## src/rtl/muldiv_unit.sv

```systemverilog
// HI/LO multiply/divide unit: pipelined-latency multiply (with accumulate) and iterative restoring divide.
// Define MULDIV_CANCEL_EN to add the flush port for cancelling an in-flight operation.
module muldiv_unit #(
   parameter int WIDTH       = 32,
   parameter int MUL_LATENCY = 5,
   parameter int CNT_W       = 6
) (
   input  logic              clk,
   input  logic              reset,
   input  logic [WIDTH-1:0]  a,
   input  logic [WIDTH-1:0]  b,
   input  logic [3:0]        op,
   input  logic              start,
   input  logic              rd_lo,
`ifdef MULDIV_CANCEL_EN
   input  logic              flush,
`endif
   output logic [WIDTH-1:0]  s,
   output logic              busy,
   output logic [CNT_W-1:0]  count,
   output logic              done
);

   localparam logic [3:0] OP_MULT  = 4'd1, OP_MULTU = 4'd2, OP_DIV   = 4'd3, OP_DIVU  = 4'd4;
   localparam logic [3:0] OP_MADD  = 4'd5, OP_MADDU = 4'd6, OP_MSUB  = 4'd7, OP_MSUBU = 4'd8;
   localparam logic [3:0] OP_MTHI  = 4'd9, OP_MTLO  = 4'd10;
   localparam logic [CNT_W-1:0] CNT_ONE = CNT_W'(1);

   typedef enum logic [1:0] {MUL_SET, MUL_ADD, MUL_SUB} mul_kind_e;

   logic              flush_i;
`ifdef MULDIV_CANCEL_EN
   assign flush_i = flush;
`else
   assign flush_i = 1'b0;
`endif

   logic [WIDTH-1:0]   hi_q, hi_d, lo_q, lo_d;
   logic [CNT_W-1:0]   count_q, count_d;
   logic               done_q, done_d;
   logic [2*WIDTH-1:0] prod_q, prod_d;
   mul_kind_e          mul_kind_q, mul_kind_d;
   logic               is_div_q, is_div_d;
   logic [WIDTH-1:0]   rem_q, rem_d, quo_q, quo_d, divisor_q, divisor_d, a_raw_q, a_raw_d;
   logic               neg_quo_q, neg_quo_d, neg_rem_q, neg_rem_d, div_zero_q, div_zero_d;

   // Operand conditioning for launch: sign-extended multiply and magnitude/sign split for divide.
   logic               mul_signed, div_signed, a_neg, b_neg;
   logic [2*WIDTH-1:0] ext_a, ext_b, prod_full, acc, mul_result;
   logic [WIDTH-1:0]   a_abs, b_abs;

   assign mul_signed = (op == OP_MULT) || (op == OP_MADD) || (op == OP_MSUB);
   assign ext_a      = mul_signed ? {{WIDTH{a[WIDTH-1]}}, a} : {{WIDTH{1'b0}}, a};
   assign ext_b      = mul_signed ? {{WIDTH{b[WIDTH-1]}}, b} : {{WIDTH{1'b0}}, b};
   assign prod_full  = ext_a * ext_b;
   assign div_signed = (op == OP_DIV);
   assign a_neg      = div_signed & a[WIDTH-1];
   assign b_neg      = div_signed & b[WIDTH-1];
   assign a_abs      = a_neg ? -a : a;
   assign b_abs      = b_neg ? -b : b;

   assign acc = {hi_q, lo_q};
   always_comb begin
      mul_result = prod_q;
      case (mul_kind_q)
         MUL_ADD: mul_result = acc + prod_q;
         MUL_SUB: mul_result = acc - prod_q;
         default: mul_result = prod_q;
      endcase
   end

   // One restoring step: the dividend shifts out of quo while quotient bits shift in.
   logic [WIDTH:0]   div_shift;
   logic             div_fits;
   logic [WIDTH-1:0] step_rem, step_quo;

   assign div_shift = {rem_q, quo_q[WIDTH-1]};
   assign div_fits  = div_shift >= {1'b0, divisor_q};
   assign step_rem  = div_fits ? WIDTH'(div_shift - {1'b0, divisor_q}) : div_shift[WIDTH-1:0];
   assign step_quo  = {quo_q[WIDTH-2:0], div_fits};

   always_comb begin
      hi_d       = hi_q;
      lo_d       = lo_q;
      count_d    = count_q;
      done_d     = 1'b0;
      prod_d     = prod_q;
      mul_kind_d = mul_kind_q;
      is_div_d   = is_div_q;
      rem_d      = rem_q;
      quo_d      = quo_q;
      divisor_d  = divisor_q;
      a_raw_d    = a_raw_q;
      neg_quo_d  = neg_quo_q;
      neg_rem_d  = neg_rem_q;
      div_zero_d = div_zero_q;
      if (flush_i) begin
         count_d = '0;
      end else if (count_q != '0) begin
         count_d = count_q - CNT_ONE;
         if (count_q == CNT_ONE) begin
            done_d = 1'b1;
            if (!is_div_q) begin
               {hi_d, lo_d} = mul_result;
            end else if (div_zero_q) begin
               lo_d = '1;
               hi_d = a_raw_q;
            end else begin
               lo_d = neg_quo_q ? -quo_q : quo_q;
               hi_d = neg_rem_q ? -rem_q : rem_q;
            end
         end else if (is_div_q) begin
            rem_d = step_rem;
            quo_d = step_quo;
         end
      end else if (start) begin
         case (op)
            OP_MULT, OP_MULTU, OP_MADD, OP_MADDU, OP_MSUB, OP_MSUBU: begin
               prod_d     = prod_full;
               is_div_d   = 1'b0;
               count_d    = CNT_W'(MUL_LATENCY);
               mul_kind_d = (op == OP_MADD || op == OP_MADDU) ? MUL_ADD :
                            (op == OP_MSUB || op == OP_MSUBU) ? MUL_SUB : MUL_SET;
            end
            OP_DIV, OP_DIVU: begin
               is_div_d   = 1'b1;
               count_d    = CNT_W'(WIDTH + 1);
               rem_d      = '0;
               quo_d      = a_abs;
               divisor_d  = b_abs;
               a_raw_d    = a;
               neg_quo_d  = a_neg ^ b_neg;
               neg_rem_d  = a_neg;
               div_zero_d = (b == '0);
            end
            OP_MTHI: hi_d = a;
            OP_MTLO: lo_d = a;
            default: ;
         endcase
      end
   end

   always_ff @(posedge clk) begin
      if (reset) begin
         hi_q       <= '0;
         lo_q       <= '0;
         count_q    <= '0;
         done_q     <= 1'b0;
         prod_q     <= '0;
         mul_kind_q <= MUL_SET;
         is_div_q   <= 1'b0;
         rem_q      <= '0;
         quo_q      <= '0;
         divisor_q  <= '0;
         a_raw_q    <= '0;
         neg_quo_q  <= 1'b0;
         neg_rem_q  <= 1'b0;
         div_zero_q <= 1'b0;
      end else begin
         hi_q       <= hi_d;
         lo_q       <= lo_d;
         count_q    <= count_d;
         done_q     <= done_d;
         prod_q     <= prod_d;
         mul_kind_q <= mul_kind_d;
         is_div_q   <= is_div_d;
         rem_q      <= rem_d;
         quo_q      <= quo_d;
         divisor_q  <= divisor_d;
         a_raw_q    <= a_raw_d;
         neg_quo_q  <= neg_quo_d;
         neg_rem_q  <= neg_rem_d;
         div_zero_q <= div_zero_d;
      end
   end

   assign s     = rd_lo ? lo_q : hi_q;
   assign busy  = start | (count_q != '0);
   assign count = count_q;
   assign done  = done_q;

endmodule

```

## config.mk

```make
export PLATFORM = asap7
export DESIGN_NAME = muldiv_unit
export DESIGN_NICKNAME = d
export VERILOG_FILES = /design/src/rtl/muldiv_unit.sv
export SDC_FILE = /design/constraint.sdc
export NUM_CORES = 2
export LEC_CHECK = 0
export BUFFER_PORTS_ARGS = -buffer_cell BUFx2_ASAP7_75t_R
export CAP_MARGIN = 20
export CORE_ASPECT_RATIO = 1.4
export CORE_MARGIN = 1.2
export CORE_UTILIZATION = 30
export CORNER = WC
export CTS_CLUSTER_SIZE = 12
export DETAILED_ROUTE_END_ITERATION = 12
export GPL_TIMING_DRIVEN = 1
export PLACE_DENSITY = 0.49
export SETUP_SLACK_MARGIN = 20.0
export SLEW_MARGIN = 20
export SYNTH_ARGS = -nofsm -noshare
export SYNTH_HDL_FRONTEND = slang
export SYNTH_SLANG_ARGS = --single-unit
export TNS_END_PERCENT = 1
```

## constraint.sdc

```tcl
# times in ps, capacitances in fF
create_clock -name clk -period 5150 [get_ports clk]
set_input_delay 772.5 -clock clk [delete_from_list [all_inputs] [get_ports clk]]
set_output_delay 772.5 -clock clk [all_outputs]
set_load 2 [all_outputs]
```

# Word-level counts from Yosys, hierarchy flattened
# Cells that the tools add are included.
# Widths: inputs -> output; s select.
dict set report totals {
  output_inout_bits 40
  word_cells 105
  reg_bits 269
  input_bits 72
}
dict set report op_classes {
  n_bitwise 5
  reduce_logical 22
  n_eq_ne 16
  addsub 8
  n_lt_le_gt_ge 1
  muxes 38
  n_mul 1
}
# op n
set ops {}
lappend ops {{$mux 32} 28}
lappend ops {{$mux 64} 2}
lappend ops {{$neg 32->32} 4}
lappend ops {{$pmux 64 s2} 1}
lappend ops {{$add 64x64->64} 1}
lappend ops {{$mul 64x64->64} 1}
lappend ops {{$sub 64x64->64} 1}
lappend ops {{$ge 33x32->1} 1}
lappend ops {{$logic_not 32->1} 1}
lappend ops {{$sub 32x32->32} 1}
lappend ops {{$eq 4x3->1 const B} 4}
lappend ops {{$reduce_and 3->1} 5}
lappend ops {{$eq 4x4->1 const B} 3}
lappend ops {{$mux 6} 2}
lappend ops {{$pmux 6 s2} 1}
lappend ops {{$reduce_bool 2->1} 5}
lappend ops {{$eq 4x2->1 const B} 2}
lappend ops {{$eq 6x1->1 const B} 1}
lappend ops {{$ne 2x2->1 const B} 3}
lappend ops {{$reduce_bool 6->1} 1}
lappend ops {{$reduce_or 6->1} 1}
lappend ops {{$sub 6x1->6 const B} 1}
lappend ops {{$eq 4x1->1 const B} 1}
lappend ops {{$logic_or 1x1->1} 4}
lappend ops {{other kinds (13)} 16}

# Longest topological paths before layout
dict set report depth {
  word_depth 6
  mapped_depth 45
  mapped_depth_nobuf 38
}

# Worst setup path before layout
# OpenSTA, ideal clock, no wires.
dict set report synth_path {
  kind {input to register}
  start {input op[1]}
  end {register prod_q[62]}
  n_path_buf 10
  required_time_ps 5120.3
  path_stages 43
  t_arrival_ps 3192.8
  setup_slack_ps 1927.4
  setup_ps 29.7
  path_cell_list {BUFx2 -> INVx1 -> OA211x2 -> BUFx2 -> BUFx2 -> BUFx2 -> BUFx2 -> BUFx2 -> BUFx2 -> BUFx2 -> BUFx2 -> AND2x2 -> FAx1 -> INVx1 -> FAx1 -> BUFx2 -> XNOR2x2 -> FAx1 -> (+7 left out) -> INVx1 -> FAx1 -> INVx1 -> FAx1 -> OR2x2 -> MAJx2 -> MAJx2 -> MAJx2 -> MAJx2 -> OA21x2 -> MAJx2 -> AOI21x1 -> OR2x2 -> OR3x1 -> AO211x2 -> AND2x2 -> XNOR2x2 -> OAI22x1}
}
dict set report synth_via {
  elab_chain_len 5
  elab_cells_between_ends 13
  classes_between {mul (1); eq/ne (6); mux (2); reduce/logical (4)}
}
# item line
set synth_rtl {}
lappend synth_rtl {{start, declared} 12} ;# input logic [3:0] op,
lappend synth_rtl {{$eq 4x1->1 or $eq 4x3->1 (tied branches)} {52, 117}}
lappend synth_rtl {{$logic_or 1x1->1 (2 in series)} 52} ;# assign mul_signed = (op == OP_MULT) || (op == OP_MADD) || (op == OP_MSUB);
lappend synth_rtl {{$mux 64, on equally long branches} {53, 54}}
lappend synth_rtl {{$mul 64x64->64} 55} ;# assign prod_full = ext_a * ext_b;
lappend synth_rtl {{end signal, assigned} 164} ;# prod_q <= prod_d;
lappend synth_rtl {{end, declared} 41} ;# logic [2*WIDTH-1:0] prod_q, prod_d;
# Parallel ways exist; a longest one is shown, timed or not.
# A chain may end at the register's enable or synchronous reset.

# Final worst setup path
dict set report layout_path {
  start {input op[3]}
  end {register prod_q[62]}
}
# The elaborated chain is that of the path after synthesis.

==> out/qor.txt <==
Outcome -> complete, no violations
CTS tree -> built
Total core area -> 0.00348 mm^2
Worst-Skew Late Latency -> 118 ps
Max-slew violation count -> 0
Routed len/inst -> 3.43 um
Tightest Pin Transition -> 270 ps
Hold path startpoint -> rem_q[28]
Pre-CTS setup slack -> 2115 ps
Post-synthesis xor/xnor area fraction -> 0.152
Fmax -> 340 MHz
CP Capture Type -> flip-flop
DR pass1 iterations -> 6
Crit path largest cell delay -> 181 ps
Initial Util -> 0.302
Die ar. -> 0.00380 mm^2
Max_slew headroom -> 0.155
Post-route ant nets -> 0
Die Span X -> 52.4 um
Syn avg cell area -> 0.108 um^2
Cell row count -> 258
Simple-gate share of the synthesized area -> 0.221
Largest fanout on the critical path -> 21
Worst EP arrival -> 3026 ps
Total track usage -> 0.106
Worst-path cell with the longest stage delay -> FAx1
Reg2reg end -> hi_q[31]
Finished Cell Area -> 0.00105 mm^2
Tcrit/Tclk final -> 0.572
Post-CTS Resized -> 0
Area added between synthesis and finish -> 0.224%
Clock tree buffer depth -> 3
First-pass GRT wire length -> 47.9 mm
Final WS setup -> 2206 ps
Via Count -> 77200
Die Y-Extent -> 72.5 um
PortBufs -> 111
Min-Delay Endpoint -> rem_q[28]
Post-synthesis adder-cell area fraction -> 0.273
Clock skew -> 11.8 ps
Internal reg-to-reg setup slack -> 3796 ps
Maxcap violations -> 0
Ys async rst share -> 0
DRC errors left -> 0
CP required -> 5232 ps
Ys flop type -> DFFHQNx1
Fraction of layout instances using a drive strength above 1 -> 0.379
Vias in the first global route -> 71400
Top cell family by delay on the critical path -> adder cells
RSZ-0062 raised after global routing -> false
Post-DP Area -> 0.00104 mm^2
# setup viols final -> 0
Synth unique cells -> 39
YS warnings -> 1
Drt initial violations -> 1793
CP startpoint kind -> primary input
Clock root cell -> BUFx16f
Hold Violations, Final -> 0
Reg-to-reg startpoint -> prod_q[1]
Cell Area, Synth -> 0.00105 mm^2
GP Congestion -> 0.661
I/O Pins -> 112
CTS Sinks -> 269
CP Class -> primary input to flip-flop
Compound-Gate Fraction of Synth Area -> 0.130
Via density -> 7.76
Hold Path Class -> flip-flop to flip-flop
H-tree levels -> 1
Setup_tns -> 0 ps
Final HPWL DP -> 28.1 mm
Largest net degree at the start of global routing -> 65
Buffers and inverters on the worst path -> 10
Clock buffer count from CTS -> 26
Fill cell count -> 16700
Main combinational cell family by area after synthesis -> adder cells
CTS Hold Bufs -> 0
Register area -> 78.5 um^2
Final Hold Slack -> 84.3 ps
Remaining Overflow, GRT -> 0
Clock-pin slew on the worst setup and hold paths -> 18 ps
Setup Fix Bufs, Post-CTS -> 0
Worst reg2reg path depth -> 19
Worst hold stages -> 1
Yosys reg bits -> 269
Seq/Total Area, Yosys -> 0.0746
Syn nets -> 11000
Antenna diode count -> 0
WL final -> 34.1 mm
Min cycle time layout -> 2944 ps
Gate count of the mapped netlist -> 9696
Multi-input gate area -> 816 um^2
Nets -> 10600
## cell type report
class                      instances  area share
clock buffer                      46      0.0122
clock inverter                     1    0.000111
inverter                        2365      0.0982
multi-input combinational       6327       0.774
sequential                       269      0.0745
tap                              646      0.0179
timing repair buffer             289      0.0228
## synth_stat cells (7+ instances only)
library cell	instances	area, um^2
OA22x2	12	1.75
OR3x1	176	15.4
AND2x2	1201	105
AOI21x1	95	11.1
AO21x1	349	30.5
NAND3x1	28	4.49
OA211x2	247	28.8
NAND2x1	460	40.2
AND4x1	41	4.18
AND5x1	27	3.15
OR4x1	29	2.96
INVx1	2365	103
FAx1	1246	254
BUFx2	733	53.4
AOI22x1	8	1.17
OR2x2	187	16.4
DFFHQNx1	269	78.4
NOR3x1	8	1.28
XNOR2x2	648	104
AND3x1	244	21.3
XOR2x2	351	56.3
OA31x2	7	1.53
AO22x1	17	2.23
MAJx2	246	32.3
AO32x1	42	4.90
AOI211x1	14	2.45
NOR2x1	191	16.7
OAI21x1	73	8.51
OA21x2	261	26.6
AO221x1	69	10.1
OAI22x1	17	2.48
OR5x1	11	1.28
## registers in the layout, indices dropped and copies added, names as in the netlist, 2 cells and up
name / flops
count: 6
lo_q: 32
rem_q: 32
divisor_q: 32
mul_kind_q: 2
quo_q: 32
a_raw_q: 32
hi_q: 32
prod_q: 64
## how the worst max path moves through the flow
stage	depth (start not counted)	to	from	slack [ps]
finish	36	prod_q[62]	op[3]	2206
global route	36	prod_q[62]	op[3]	2150
CTS	36	prod_q[62]	op[3]	2243
global placement	36	prod_q[62]	op[3]	2040
floorplan	43	prod_q[62]	op[1]	1927
detailed placement	36	prod_q[62]	op[3]	2115
## layer usage
layer,GRT usage,vias up,routed length (um)
M7,0.00131,-,51
M1,-,25500,-
M4,0.0139,478,2560
M3,0.252,4485,19200
M2,0.211,46700,10800
M5,0.0272,18,1420
M6,0,10,8
## worst reg2reg max path, stage by stage (launching register included)
cell and delay (ps):
DFFHQNx1 111, AND5x1 135, AND5x1 125, AND5x1 136
AND4x1 122, AND4x1 115, AO21x1 56, XNOR2x2 58
XNOR2x2 47, NOR2x1 26, NAND2x1 21, OR3x1 45
OA211x2 53, OA21x2 38, OA21x2 47, OA21x2 44
MAJx2 46, MAJx2 44, XNOR2x2 42, OAI22x1 18
## kinds of logic after synthesis
family          Yosys count
flops                   269
simple gates           2603
buf+inv                3100
fa+ha+maj              1492
compound gates         1233
xor+xnor                999
## stage by stage
step                      utilization  std cells
after global placement          0.299       9886
after CTS                       0.303       9938
after detailed placement        0.299       9891
after global routing            0.303       9943
final                           0.303       9943
after floorplan                     -       9696
## cells in the final DEF (no fill, tap or decap), types with 6 or more instances in the layout
| cell | count |
|---|---|
| AOI21x1 | 95 |
| AND4x1 | 41 |
| XNOR2x2 | 648 |
| AND5x1 | 27 |
| AND2x2 | 1201 |
| BUFx24 | 24 |
| AO22x1 | 17 |
| INVx1 | 2361 |
| AND3x1 | 244 |
| NAND2x1 | 460 |
| AO21x1 | 347 |
| FAx1 | 1246 |
| BUFx2 | 229 |
| OA22x2 | 12 |
| OR3x1 | 176 |
| AO221x1 | 69 |
| AOI211x1 | 14 |
| AOI22x1 | 8 |
| OR5x1 | 11 |
| OA21x2 | 261 |
| AO222x2 | 6 |
| OR4x1 | 29 |
| BUFx5 | 31 |
| MAJx2 | 246 |
| BUFx3 | 38 |
| OA211x2 | 247 |
| NAND3x1 | 28 |
| OA31x2 | 7 |
| NOR3x1 | 8 |
| OAI21x1 | 73 |
| XOR2x2 | 351 |
| AO32x1 | 42 |
| NOR2x1 | 191 |
| OAI22x1 | 17 |
| OR2x2 | 187 |
| DFFHQNx1 | 266 |
Power is left out: the tool's default activity adds up to more than one toggle a clock period on the data nets, which glitch-free logic cannot reach.
